$ cat config.mk
export PLATFORM = ihp-sg13g2
export DESIGN_NAME = chip8_vram_arbiter
export DESIGN_NICKNAME = d
export VERILOG_FILES = /design/src/rtl/chip8_vram_arbiter.sv
export SDC_FILE = /design/constraint.sdc
export NUM_CORES = 1
export LEC_CHECK = 0
export BUFFER_PORTS_ARGS = -buffer_cell sg13g2_buf_2
export CORE_AREA = 18 18 82 85
export DETAILED_ROUTE_END_ITERATION = 16
export DIE_AREA = 0 0 100 103
export GPL_ROUTABILITY_DRIVEN = 0
export PLACE_DENSITY = 0.74
export SLEW_MARGIN = 20
export SYNTH_ARGS = -nofsm -noshare
export SYNTH_HDL_FRONTEND = slang
export SYNTH_SLANG_ARGS = --single-unit
$ cat constraint.sdc
create_clock -name clk_in -period 0.8 [get_ports clk_in]
set_input_delay 0.04 -clock clk_in [delete_from_list [all_inputs] [get_ports clk_in]]
set_output_delay 0.04 -clock clk_in [all_outputs]
set_load 0.05 [all_outputs]
$ cat src/rtl/chip8_vram_arbiter.sv
// -----------------------------------------------------------------------------
// chip8_vram_arbiter
//
// Two-requester arbiter in front of a single-port VRAM block RAM for a CHIP-8
// display (64x32 pixels, 8 bytes per row). Requester A is the sprite/clear
// engine and requester B is the buffer copy/scan-out path.
//
// Arbitration is round-robin between A and B. A requester can ask for an
// atomic grant (x_lock_in) so that a read-modify-write sequence is not
// interleaved with the other requester. Reads are fully pipelined. A shift
// register READ_LATENCY deep tracks which port issued each read, so the
// returning BRAM data is routed back to that port.
//
// Parameters
//   ADDR_WIDTH   : VRAM byte address width
//   DATA_WIDTH   : VRAM word width
//   READ_LATENCY : cycles from an accepted read to BRAM data valid (1..4)
//
// Ports
//   clk_in, rst_n_in          : clock, asynchronous active-low reset
//   a_valid_in / a_ready_out  : requester A handshake
//   a_we_in, a_lock_in        : A write select, A atomic-grant request
//   a_addr_in, a_data_in      : A address, A write data
//   a_rvalid_out, a_rdata_out : A read return (data forced to 0 when idle)
//   b_*                       : same set of signals for requester B
//   mem_en_out, mem_we_out    : BRAM enable / write enable
//   mem_addr_out, mem_data_out: BRAM address / write data
//   mem_data_in               : BRAM read data, READ_LATENCY cycles after read
// -----------------------------------------------------------------------------
module chip8_vram_arbiter #(
    parameter int ADDR_WIDTH   = 8,
    parameter int DATA_WIDTH   = 8,
    parameter int READ_LATENCY = 2
) (
    input  logic                  clk_in,
    input  logic                  rst_n_in,
    input  logic                  a_valid_in,
    output logic                  a_ready_out,
    input  logic                  a_we_in,
    input  logic                  a_lock_in,
    input  logic [ADDR_WIDTH-1:0] a_addr_in,
    input  logic [DATA_WIDTH-1:0] a_data_in,
    output logic                  a_rvalid_out,
    output logic [DATA_WIDTH-1:0] a_rdata_out,
    input  logic                  b_valid_in,
    output logic                  b_ready_out,
    input  logic                  b_we_in,
    input  logic                  b_lock_in,
    input  logic [ADDR_WIDTH-1:0] b_addr_in,
    input  logic [DATA_WIDTH-1:0] b_data_in,
    output logic                  b_rvalid_out,
    output logic [DATA_WIDTH-1:0] b_rdata_out,
    output logic                  mem_en_out,
    output logic                  mem_we_out,
    output logic [ADDR_WIDTH-1:0] mem_addr_out,
    output logic [DATA_WIDTH-1:0] mem_data_out,
    input  logic [DATA_WIDTH-1:0] mem_data_in
);

    typedef enum logic [1:0] {
        ST_OPEN   = 2'd0,
        ST_LOCK_A = 2'd1,
        ST_LOCK_B = 2'd2
    } state_t;

    state_t                  r_state;
    logic                    r_last_grant_b;   // 1: B won the last open handshake
    logic [READ_LATENCY-1:0] r_pipe_vld;       // read in flight at each stage
    logic [READ_LATENCY-1:0] r_pipe_own_b;     // 1: that read belongs to B

    logic w_grant_a;
    logic w_grant_b;
    logic w_hs_a;
    logic w_hs_b;
    logic w_issue_rd;

    // Grant selection. Ready only goes high for a requester that is valid, so
    // ready doubles as the handshake indication.
    always_comb begin
        w_grant_a = 1'b0;
        w_grant_b = 1'b0;
        case (r_state)
            ST_OPEN: begin
                if (a_valid_in && b_valid_in) begin
                    // Tie: the requester that did not win last time goes first.
                    w_grant_a = r_last_grant_b;
                    w_grant_b = ~r_last_grant_b;
                end else begin
                    w_grant_a = a_valid_in;
                    w_grant_b = b_valid_in;
                end
            end
            ST_LOCK_A: w_grant_a = a_valid_in;
            ST_LOCK_B: w_grant_b = b_valid_in;
            default: begin
                w_grant_a = 1'b0;
                w_grant_b = 1'b0;
            end
        endcase
    end

    // The reset term keeps every request blocked while reset is held, even if
    // a requester keeps valid asserted through reset.
    assign w_hs_a      = w_grant_a & rst_n_in;
    assign w_hs_b      = w_grant_b & rst_n_in;
    assign a_ready_out = w_hs_a;
    assign b_ready_out = w_hs_b;

    assign mem_en_out   = w_hs_a | w_hs_b;
    assign mem_we_out   = w_hs_a ? a_we_in   : (w_hs_b ? b_we_in   : 1'b0);
    assign mem_addr_out = w_hs_a ? a_addr_in : (w_hs_b ? b_addr_in : '0);
    assign mem_data_out = w_hs_a ? a_data_in : (w_hs_b ? b_data_in : '0);
    assign w_issue_rd   = mem_en_out & ~mem_we_out;

    // Arbitration state and last-grant memory.
    always_ff @(posedge clk_in or negedge rst_n_in) begin
        if (!rst_n_in) begin
            r_state        <= ST_OPEN;
            r_last_grant_b <= 1'b1;          // A wins the first tie after reset
        end else begin
            case (r_state)
                ST_OPEN: begin
                    if (w_hs_a) begin
                        r_last_grant_b <= 1'b0;
                        if (a_lock_in) r_state <= ST_LOCK_A;
                    end else if (w_hs_b) begin
                        r_last_grant_b <= 1'b1;
                        if (b_lock_in) r_state <= ST_LOCK_B;
                    end
                end
                // A dropped lock releases the bus even without a request; a
                // handshake in that same cycle has already been served above.
                ST_LOCK_A: if (!a_lock_in) r_state <= ST_OPEN;
                ST_LOCK_B: if (!b_lock_in) r_state <= ST_OPEN;
                default:   r_state <= ST_OPEN;
            endcase
        end
    end

    // Read return pipeline. Stage 0 is loaded at the edge that accepts the
    // read, so the last stage is valid exactly READ_LATENCY cycles after the
    // handshake, which is when the BRAM data arrives.
    always_ff @(posedge clk_in or negedge rst_n_in) begin
        if (!rst_n_in) begin
            r_pipe_vld   <= '0;
            r_pipe_own_b <= '0;
        end else begin
            for (int i = READ_LATENCY - 1; i > 0; i--) begin
                r_pipe_vld[i]   <= r_pipe_vld[i-1];
                r_pipe_own_b[i] <= r_pipe_own_b[i-1];
            end
            r_pipe_vld[0]   <= w_issue_rd;
            r_pipe_own_b[0] <= w_hs_b;
        end
    end

    assign a_rvalid_out = r_pipe_vld[READ_LATENCY-1] & ~r_pipe_own_b[READ_LATENCY-1];
    assign b_rvalid_out = r_pipe_vld[READ_LATENCY-1] &  r_pipe_own_b[READ_LATENCY-1];
    assign a_rdata_out  = a_rvalid_out ? mem_data_in : '0;
    assign b_rdata_out  = b_rvalid_out ? mem_data_in : '0;

endmodule

; ---- Word level (Yosys, flattened, before mapping)
; Cells that the tools add are included.
[word_totals]
output_inout_bits = 38
reg_bits = 7
word_cells = 46
in_bits = 48
[classes]
reduce_logical = 5
eq_ne = 7
mux = 21
n_bitwise = 9
[op_table]
columns = operator, count
row1 = $mux W8, 6
row2 = $mux W2, 6
row3 = $ne A3 B3 Y1 const B, 3
row4 = $mux W1, 6
row5 = $pmux W2 S3, 1
row6 = $and A1 B1 Y1, 5
row7 = $reduce_and A5 Y1, 1
row8 = $ne A2 B2 Y1 const B, 2
row9 = $pmux W1 S2, 2
row10 = $not A1 Y1, 3
row11 = $eq A2 B1 Y1 const B, 1
row12 = $eq A2 B2 Y1 const B, 1
row13 = $logic_not A2 Y1, 1
row14 = $reduce_and A2 Y1, 1
row15 = $reduce_bool A2 Y1, 1
row16 = $logic_and A1 B1 Y1, 1
row17 = $or A1 B1 Y1, 1

; ---- Depth between registers and ports, before layout
; Gate-level depths: netlist of the first run.
[depth]
ltp_word = 8
mapped_depth = 5
depth_no_buf = 4

; ---- Worst setup path before layout of the first run
; OpenSTA, ideal clock, no wires.
[synth_timing]
path_type = reg2out
startpoint = reg r_state[0]
endpoint = out mem_addr_out[4]
path_slack_ns = -0.231
t_required_ns = 0.760
path_stages_with_launch = 6
arrival_time_ns = 0.991
path_buffers = 2
path_cell_list = dfrbpq_1 -> nand3b_1 -> a21o_1 -> buf_8 -> buf_8 -> o21ai_1
[synth_via]
elab_chain_cells = 5
elab_cells_between_ends = 9
classes_between = eq/ne: 2 / mux: 4 / bitwise: 2 / reduce/logical: 1
[synth_rtl]
columns = item, line
row1 = start: declaration, 66  ; state_t r_state;
row2 = start signal: assignment, 118  ; r_state <= ST_OPEN;
row3 = start signal: assignment, 125  ; if (a_lock_in) r_state <= ST_LOCK_A;
row4 = start signal: assignment, 128  ; if (b_lock_in) r_state <= ST_LOCK_B;
row5 = $eq A2 B2 Y1 or $logic_not A2 Y1 (tied branches), 82  ; case (r_state)
row6 = $pmux W1 S2, 82
row7 = $and A1 B1 Y1, 105  ; assign w_hs_b = w_grant_b & rst_n_in;
row8 = $mux W8, 111  ; assign mem_addr_out = w_hs_a ? a_addr_in : (w_hs_b ? b_addr_in : '0);
row9 = $mux W8 (*), 111
row10 = end: declaration, 55  ; output logic [ADDR_WIDTH-1:0] mem_addr_out,
; Every way passes the cells marked *; elsewhere a longest branch is shown, timed or not.

; ---- Final worst setup path of the first run
[layout_timing]
startpoint = reg r_state[0]
endpoint = out mem_data_out[5]
[layout_via]
elab_chain_cells = 5
elab_cells_between_ends = 9
classes_between = eq/ne: 2 / mux: 4 / bitwise: 2 / reduce/logical: 1
[layout_rtl]
columns = item, line
row1 = $eq A2 B2 Y1 or $logic_not A2 Y1 (tied branches), 82
row2 = $pmux W1 S2, 82
row3 = $and A1 B1 Y1, 105
row4 = $mux W8, 112  ; assign mem_data_out = w_hs_a ? a_data_in : (w_hs_b ? b_data_in : '0);
row5 = $mux W8 (*), 112
row6 = end: declaration, 56  ; output logic [DATA_WIDTH-1:0] mem_data_out,
; Marked as above.

==> results of run 1 <==
## stage by stage
stage               utilization  TNS (ns)
CTS                       0.623     -3.91
finish                    0.643     -3.85
floorplan                     -     -3.15
global placement          0.531    -0.532
detailed placement        0.531    -0.557
global route              0.643     -6.18
## power by group
| group | internal (mW) | switching [mW] | total [mW] |
|---|---|---|---|
| Sequential | 0.531 | 0.0157 | 0.547 |
| Clock | 0.0778 | 0.0813 | 0.159 |
| Combinational | 0.378 | 0.466 | 0.845 |
## worst max-delay path by stage
stage                                start         endpoint  slack, ns  cells after the start
CTS                 r_state[0]$_DFFE_PN0P_  mem_addr_out[5]      -0.22                      5
finish              r_state[0]$_DFFE_PN0P_  mem_data_out[5]      -0.22                      5
global placement    r_state[0]$_DFFE_PN0P_  mem_data_out[1]      -0.05                      5
floorplan           r_state[0]$_DFFE_PN0P_  mem_addr_out[4]      -0.22                      5
detailed placement  r_state[0]$_DFFE_PN0P_  mem_data_out[5]      -0.05                      5
global route        r_state[0]$_DFFE_PN0P_  mem_addr_out[1]      -0.30                      5
## worst max-delay path, delay by kind of cell (launching register included)
family / cells / cell delay, ns
buffers and inverters: 2 / 0.26
and+or+nand+nor: 1 / 0.10
AOI/OAI and AO/OA: 2 / 0.28
DFF: 1 / 0.20
## layout make-up
| class | instances | area (sq um) | share of cell area |
|---|---|---|---|
| sequential | 7 | 347 | 0.132 |
| multi-input combinational | 70 | 709 | 0.271 |
| clock buffer | 3 | 27.2 | 0.0104 |
| timing repair buffer | 112 | 1390 | 0.532 |
| inverter | 24 | 138 | 0.0526 |
| clock inverter | 1 | 5.44 | 0.00208 |
## metal layers
metal   GRT usage  share of wire  vias up
Metal3      0.120           0.49       13
Metal2      0.164           0.50      463
Metal5          0              0        -
Metal1          -              -      585
Metal4          0         0.0057        0
## cells by family (layout without fill, tap and decap cells)
family | after synthesis | in the layout | synth area share
simple gates | 47 | 47 | 0.359
compound gates | 23 | 23 | 0.167
buf+inv | 33 | 140 | 0.214
flops | 7 | 7 | 0.259
## what timing repair did
action                                  CTS  global route
pin swaps                                 7            12
resized for setup                        50            16
setup buffers                             3             0
endpoints found under the setup margin   33            39
## state kept, by name, summed over array words and instances, names as in the netlist
name,count
r_pipe_own_b,2
r_pipe_vld,2
r_last_grant_b,1
r_state,2
## cell usage in the layout, fill, tap and decap left out
cell type	netlist	final
buf_2	1	58
buf_4	2	25
inv_1	23	23
o21ai_1	18	18
nand4_1	17	17
buf_8	4	16
buf_1	2	15
and2_1	18	12
and2_2	0	6
dfrbpq_1	7	5
nand2b_1	3	3
nor2b_2	2	2
nand3b_1	2	2
a21oi_1	2	2
nor3_1	2	2
dfrbpq_2	0	2
nand3_1	1	1
inv_2	0	1
a21o_2	0	1
inv_4	1	1
nor2b_1	1	1
a221oi_1	1	1
or3_1	1	1
a21o_1	2	1
buf_16	0	1
==> key figures, run 1 <==
Synthesis
  • Mapped cell area: 1320 sq um
  • Top cells by count, synth: inv_1 (23), and2_1 (18), o21ai_1 (18)
  • Mapped Nets: 158
  • Synth unique cells: 20
  • Register area share after synthesis: 0.259
  • Synth warn: 1
  • Top-count cell post-synth: inv_1
  • Yosys top cell by area: dfrbpq_1
  • Seq cells post-synth: 7
  • Synth top area share: 0.259
  • Synth top area cells: dfrbpq_1 (26%), nand4_1 (14%), and2_1 (12%)
  • Syn_area_per_cell: 12.0 sq um
  • Ys flop type: dfrbpq_1
  • Mapped Cells: 110

Timing
  • Max-fanout violation count: 0
  • Hold slack: 0.0321 ns
  • Hold Violations, Final: 0
  • Unrepaired setup endpoints after global routing: true
  • Pins Over Slew Limit: 0
  • Tcrit/Tclk final: 1.28
  • Slew @ Worst Pin: 0.149 ns
  • Final min period: 1.02 ns
  • Clk_skew: 0.00563 ns
  • Final worst slack: -0.223 ns
  • Final setup fails: 26
  • FMAX: 977 MHz
  • Slew headroom: 0.941

Critical path
  • Reg2Reg Launch Point: r_last_grant_b$_DFFE_PN1P_
  • Critical Path Source Type: flip-flop
  • Critical path's largest stage delay: 0.20 ns
  • Critical Path Fanout Max: 4
  • Crit path required time: 0.76 ns
  • Crit path cell chain: nand3b_1, a21o_2, buf_2, o21ai_1, buf_4
  • Slowest-stage cell, CP: dfrbpq_2
  • R2R Setup Slk: -0.06 ns
  • WS Path Type: reg2out
  • Worst Setup End Kind: output port
  • Critical Path AT: 0.98 ns
  • Capturing point of the worst reg2reg path: r_pipe_vld[0]$_DFF_PN0_
  • Path depth of the worst reg2reg path: 5

Power and ir drop
  • P_leak: 118 nW
  • Max IR drop VDD: 11.1 mV
  • Cell Pwr Density: 592 nW/um^2
  • Total Power: 1.55 mW

Cells and area
  • Post-route cell area: 2620 sq um
  • Filler instances: 226
  • NumNets Final: 266
  • # diodes: 0
  • Finished Layout Cells: 217
  • Synthesis-to-layout area growth: 98.1%
  • Share of cells above drive strength 1: 0.521

Placed design
  • Inst Count DP: 210
  • Area of placed instances: 2160 sq um
  • PortBufs: 85
  • Post-DP HPWL: 4.16 mm
  • Pre-CTS WS: -0.0482 ns

Clocking
  • Clk root buf: buf_2
  • H-tree depth: 1
  • CTS clk-pin slew, worst paths: 0.05 ns
  • CTS tree: done
  • CTS sink cnt: 7
  • Hold Buf Count CTS: 0
  • Clock Tree Buf Depth: 2
  • Later-pin clock latency in the skew report: 0.15 ns
  • Clock buffer count from CTS: 3

Die
  • N_taps: 0
  • Initial Util: 0.325
  • I/O Pins: 86
  • Die area: 10300 sq um
  • Die W: 100 microns
  • Site Rows: 17
  • Core box area: 4070 sq um
  • Die height: 103 microns

Routing
  • DR WL Metal4: 30 microns
  • Wire per inst: 24.2 microns
  • Post-route ant nets: 0
  • Via count: 1061
  • Drt total wl: 5.25 mm
  • First-pass DRT Iterations: 4
  • DR vias/cell: 4.89
  • # DRC: 0
  • Wl on Metal2: 2.64 mm
  • Detail Route Metal3 WL: 2.58 mm
  • Drt first-iter violations: 52

Run status
  • Violated checks: setup timing
  • Status: finished with violations

GRT
  • Vias in the first global route: 1142
  • Gr ovfl total: 0
  • GRT Util Overall: 0.0701
  • First-pass GRT wire length: 7.78 mm
  • Initial antenna violation count: 0
  • Pin count of the biggest net entering global routing: 9

Flow run
  • Maxcap violations: 0

Min path
  • Hold WC Path Type: in2reg
  • Hold Crit Start: a_lock_in
  • Hold path depth: 3
  • Worst hold path endpoint: r_state[0]$_DFFE_PN0P_
Note: power is estimated with default switching activity, not from simulation.
==> run 2, diff against run 1 <==
Settings changed: CORE_AREA 18 18 82 85 to 18 18 81 84, DIE_AREA 0 0 100 103 to 0 0 99 102, PLACE_DENSITY 0.74 to not set, PLACE_DENSITY_LB_ADDON set to 0.12.
Clock period 0.8 ns to 1.3 ns, I/O delays scaled along.
==> run 2 against run 1 <==
- the flow now finishes without violations
- clock-buffer cell count stayed put
- setup slack improved by 0.34 ns
- non-clock buffer count shrank 15
- utilization shrank 13 points
- sequential power shrank 38%
- sequential share of layout area increased by 3.3 points
- combinational power down 53%
- via count shrank 5.7%
- sequential cell count did not move
- die area fell by 2.0%
- first-iteration DRC count down 25%
- clock power down 38%
- critical endpoint is now mem_data_out[6]
==> key figures, run 2 (same netlist as run 1, synthesis figures left out) <==
Min path
  • Hold Crit Start: a_lock_in
  • Hold path depth: 3
  • Worst hold path endpoint: r_state[0]$_DFFE_PN0P_
  • Hold WC Path Type: in2reg

Cells and area
  • Finished Layout Cells: 202
  • Post-route core utilization: 0.517
  • Commonest non-fill, non-tap cell in the layout: buf_2
  • Filler instances: 255
  • NumNets Final: 251
  • Share of cells above drive strength 1: 0.470
  • Most frequent cells in the layout: buf_2 (91), inv_1 (24), and2_1 (18), o21ai_1 (18), nand4_1 (17)
  • Largest regs: r_pipe_own_b (2), r_pipe_vld (2), r_state (2)
  • Synthesis-to-layout area growth: 56.8%
  • # diodes: 0
  • Post-route cell area: 2070 sq um

Clocking
  • Clk root buf: buf_2
  • H-tree depth: 1
  • CTS sink cnt: 7
  • Later-pin clock latency in the skew report: 0.15 ns
  • Post-CTS repair timing setup buffer count: 0
  • Hold Buf Count CTS: 0
  • Clock buffer count from CTS: 3
  • CTS clk-pin slew, worst paths: 0.05 ns
  • Clock Tree Buf Depth: 2
  • CTS tree: done

Power and ir drop
  • Internal: 0.511 mW
  • Net Switching: 0.322 mW
  • Clock power frac: 0.118
  • Total Power: 0.833 mW
  • P_leak: 132 nW
  • Switching share of total power: 0.386
  • Logic gate share of total power: 0.476
  • Max IR drop VDD: 2.14 mV
  • Seq pwr share: 0.406
  • Cell Pwr Density: 402 nW/um^2

Routing
  • Wire per inst: 22.4 microns
  • Drt total wl: 4.52 mm
  • Drt first-iter violations: 39
  • # DRC: 0
  • First-pass DRT Iterations: 4
  • Post-route ant nets: 0
  • DR vias/cell: 4.96
  • Via count: 1001

Critical path
  • Capturing point of the worst reg2reg path: r_pipe_vld[0]$_DFF_PN0_
  • Critical Path Fanout Max: 8
  • Reg2Reg Launch Point: r_state[1]$_DFFE_PN0P_
  • Path depth of the worst reg2reg path: 5
  • Crit path required time: 1.24 ns
  • Worst Setup End Kind: output port
  • Critical Path Source Type: flip-flop
  • Critical Path AT: 1.11 ns
  • R2R Setup Slk: 0.29 ns
  • WS Path Type: reg2out

Placed design
  • Pre-CTS WS: 0.260 ns
  • Inst Count DP: 198
  • PortBufs: 85
  • Area of placed instances: 2040 sq um
  • Post-DP HPWL: 3.95 mm

Die
  • Core box area: 4010 sq um
  • N_taps: 0
  • Die W: 99 microns
  • Initial Util: 0.330
  • Die area: 10100 sq um
  • Die height: 102 microns
  • Site Rows: 17
  • I/O Pins: 86

Timing
  • Final worst slack: 0.121 ns
  • Tcrit/Tclk final: 0.907
  • Final min period: 1.18 ns
  • Clk_skew: 0.00826 ns
  • Max-fanout violation count: 0
  • FMAX: 848 MHz
  • Pins Over Slew Limit: 0
  • Final setup fails: 0
  • Hold Violations, Final: 0
  • Slew @ Worst Pin: 0.202 ns
  • TNS Setup: 0 ns
  • Unrepaired setup endpoints after global routing: false
  • Hold slack: 0.0446 ns
  • Slew headroom: 0.920

Flow run
  • Maxcap violations: 0

GRT
  • Gr ovfl total: 0
  • Initial antenna violation count: 0
  • Pin count of the biggest net entering global routing: 9
  • GRT Util Overall: 0.0614
  • First-pass GRT wire length: 6.68 mm
  • Vias in the first global route: 1004

Run status
  • Status: complete, no violations
-- run 2: cell types whose count changed in the layout (fill, tap and decap cells not counted), sizes merged --
cell / previous run / this run
buf: 115 / 100
-- run 2: worst max-delay path by stage --
stage	end	startpoint
floorplan	mem_addr_out[4]	r_state[0]$_DFFE_PN0P_
detailed placement	mem_data_out[6]	r_state[1]$_DFFE_PN0P_
global route	mem_addr_out[0]	r_state[0]$_DFFE_PN0P_
CTS	mem_data_out[6]	r_state[1]$_DFFE_PN0P_
global placement	mem_data_out[2]	r_state[0]$_DFFE_PN0P_
finish	mem_data_out[6]	r_state[0]$_DFFE_PN0P_
-- run 2: final cells by class --
class | instances | area [sq um] | area share
inverters | 24 | 136 | 0.0656
repair buffers | 97 | 864 | 0.416
multi-input cells | 70 | 699 | 0.337
clock inverters | 1 | 5.44 | 0.00262
clock buffers | 3 | 27.2 | 0.0131
flip-flops and latches | 7 | 343 | 0.165
-- run 2: power groups by stage --
stage               Combinational, mW  Clock (mW)  Sequential [mW]
floorplan                       0.283           0            0.338
global placement                0.392           0            0.342
detailed placement              0.394           0            0.342
CTS                             0.396       0.101            0.338
global route                    0.425       0.114            0.340
finish                          0.397      0.0984            0.338
-- run 2: critical path: stages, from the launching register on --
cell and delay [ns]:
dfrbpq_1 0.23, nand3b_1 0.12, a21o_2 0.19, buf_2 0.14, o21ai_1 0.11, buf_2 0.17
-- run 2: repair_timing --
action	in CTS	in global routing
gates resized for setup	0	3
setup endpoints to repair	0	11
endpoints found under the hold margin	0	0
-- run 2: metal layers --
| layer | wire, microns | global-route usage | share of wire |
|---|---|---|---|
| Metal5 | 5 | 0 | 0.0011 |
| Metal4 | 41 | 0 | 0.0091 |
| Metal3 | 1960 | 0.0951 | 0.43 |
| Metal2 | 2510 | 0.157 | 0.56 |
==> run 3, diff against run 2 <==
Settings changed: CORE_AREA 18 18 81 84 to 17 17 80 83, DIE_AREA 0 0 99 102 to 0 0 97 100.
==> run 3 against run 2 <==
- maximum frequency is 0.13% lower
- critical endpoint is now mem_data_out[2]
- utilization is 4.7 points higher
- sequential cell count stayed put
- power is 2.2% higher
- largest cell class unchanged
- critical path type unchanged
- register-to-register slack better by 0.05 ns
- global-route usage is 0.54 points higher
==> key figures, run 3 (same netlist as run 1, synthesis figures left out) <==
Run status
  • Status: complete, no violations

Cells and area
  • Register Area: 343 sq um
  • Largest regs: r_pipe_own_b (2), r_pipe_vld (2), r_state (2)
  • Share of cells above drive strength 1: 0.464
  • Filler instances: 248
  • # diodes: 0
  • Commonest non-fill, non-tap cell in the layout: buf_2
  • Area occupied by multi-input gates: 697 sq um
  • Post-route core utilization: 0.564
  • Finished Layout Cells: 207
  • NumNets Final: 256
  • Most frequent cells in the layout: buf_2 (90), inv_1 (24), and2_1 (18), o21ai_1 (18), nand4_1 (17)
  • Synthesis-to-layout area growth: 60.9%

Placed design
  • Post-DP HPWL: 4.21 mm
  • Inst Count DP: 199
  • PortBufs: 85

Clocking
  • Later-pin clock latency in the skew report: 0.15 ns
  • CTS sink cnt: 7
  • CTS tree: done
  • CTS clk-pin slew, worst paths: 0.05 ns
  • H-tree depth: 1
  • Clock Tree Buf Depth: 2
  • Clk root buf: buf_2
  • Clock buffer count from CTS: 3

Min path
  • Hold path depth: 3
  • Hold WC Path Type: in2reg
  • Hold Crit Start: a_lock_in

Critical path
  • Crit path cell chain: nand3b_1, a21o_1, buf_2, o21ai_1, buf_4
  • WS Path Type: reg2out
  • Reg2Reg Launch Point: r_state[0]$_DFFE_PN0P_
  • Critical path launch point: r_state[0]$_DFFE_PN0P_
  • R2R Setup Slk: 0.34 ns
  • Crit path required time: 1.24 ns
  • Slowest-stage cell, CP: dfrbpq_1
  • Worst Setup End Kind: output port
  • Critical path's largest stage delay: 0.23 ns
  • CP Capture Point: mem_data_out[2]
  • Path depth of the worst reg2reg path: 6
  • Critical Path Fanout Max: 8
  • Capturing point of the worst reg2reg path: r_pipe_vld[0]$_DFF_PN0_
  • Critical Path Source Type: flip-flop
  • Critical Path AT: 1.12 ns

Power and ir drop
  • Clock power frac: 0.113
  • Logic gate share of total power: 0.489
  • Cell Pwr Density: 400 nW/um^2
  • Switching share of total power: 0.384
  • Seq pwr share: 0.398
  • P_leak: 112 nW
  • Max IR drop VDD: 2.90 mV
  • Net Switching: 0.327 mW
  • Internal: 0.525 mW

Timing
  • Hold Violations, Final: 0
  • Unrepaired setup endpoints after global routing: false
  • Slew headroom: 0.935
  • Final setup fails: 0
  • FMAX: 847 MHz
  • Slew @ Worst Pin: 0.163 ns
  • Pins Over Slew Limit: 0
  • TNS Setup: 0 ns
  • Hold slack: 0.0528 ns
  • Max-fanout violation count: 0
  • Tcrit/Tclk final: 0.908
  • Final min period: 1.18 ns
  • Clk_skew: 0.00734 ns

Routing
  • Drt first-iter violations: 67
  • Detail Route Metal3 WL: 2.08 mm
  • First-pass DRT Iterations: 4
  • # DRC: 0
  • DR vias/cell: 4.90
  • Via count: 1014
  • Drt total wl: 4.77 mm
  • Wire per inst: 23.0 microns
  • Post-route ant nets: 0
  • Top sig layer: Metal4
  • DR WL Metal4: 102 microns
  • Wl on Metal2: 2.58 mm

Die
  • I/O Pins: 86
  • Initial Util: 0.350
  • N_taps: 0
  • Die W: 97 microns
  • Die height: 100 microns
  • Die area: 9700 sq um
  • Core box area: 3770 sq um
  • Site Rows: 16

GRT
  • First-pass GRT wire length: 6.98 mm
  • Vias in the first global route: 1006
  • Pin count of the biggest net entering global routing: 9
  • GRT Util Overall: 0.0669
  • Gr ovfl total: 0
  • Initial antenna violation count: 0

Flow run
  • Maxcap violations: 0
run 3: changes by cell type in the layout (fill, tap and decap cells not counted), sizes merged:
| cell | change |
|---|---|
| buf | +5 |
run 3: per-stage QoR:
stage	cell area, sq um	total power [mW]	setup WS [ns]
5_1_grt	2130	0.897	0.0166
6_report	2130	0.852	0.119
3_5_place_dp	2040	0.741	0.238
2_1_floorplan	1320	0.621	0.244
3_3_place_gp	2040	0.734	0.273
4_1_cts	2080	0.837	0.0605
run 3: power by group through the flow:
| stage | clock network [mW] | logic [mW] | registers [mW] |
|---|---|---|---|
| after floorplan | 0 | 0.283 | 0.338 |
| after global placement | 0 | 0.393 | 0.341 |
| after detailed placement | 0 | 0.398 | 0.343 |
| after CTS | 0.0994 | 0.399 | 0.339 |
| after global routing | 0.112 | 0.444 | 0.341 |
| final | 0.0962 | 0.417 | 0.339 |
run 3: final cells by class:
type / count / area share
clock buffer: 3 / 0.0128
multi-input combinational: 70 / 0.327
inverter: 24 / 0.0639
sequential: 7 / 0.161
clock inverter: 1 / 0.00256
timing repair buffer: 102 / 0.432
run 3: what timing repair did:
item | in CTS | in global routing
setup buffers | 0 | 4
hold buffers | 0 | 0
endpoints found under the setup margin | 0 | 12
gates resized for setup | 0 | 5
run 3: how the worst min path moves through the flow:
stage                                      to
floorplan              r_state[0]$_DFFE_PN0P_
global placement      r_pipe_vld[1]$_DFF_PN0_
detailed placement  r_pipe_own_b[1]$_DFF_PN0_
CTS                    r_state[0]$_DFFE_PN0P_
global route           r_state[0]$_DFFE_PN0P_
finish                 r_state[0]$_DFFE_PN0P_
run 3: worst max-delay path, delay by kind of cell, from the launching register on:
family          cells  cell delay (ns)
buf+inv             2             0.30
simple gates        1             0.13
flops               1             0.23
compound gates      2             0.30
run 3: metal layers:
| metal | vias up | track usage |
|---|---|---|
| Metal5 | - | 0 |
| Metal4 | 0 | 0 |
| Metal3 | 19 | 0.101 |
| Metal2 | 433 | 0.177 |
| Metal1 | 562 | - |
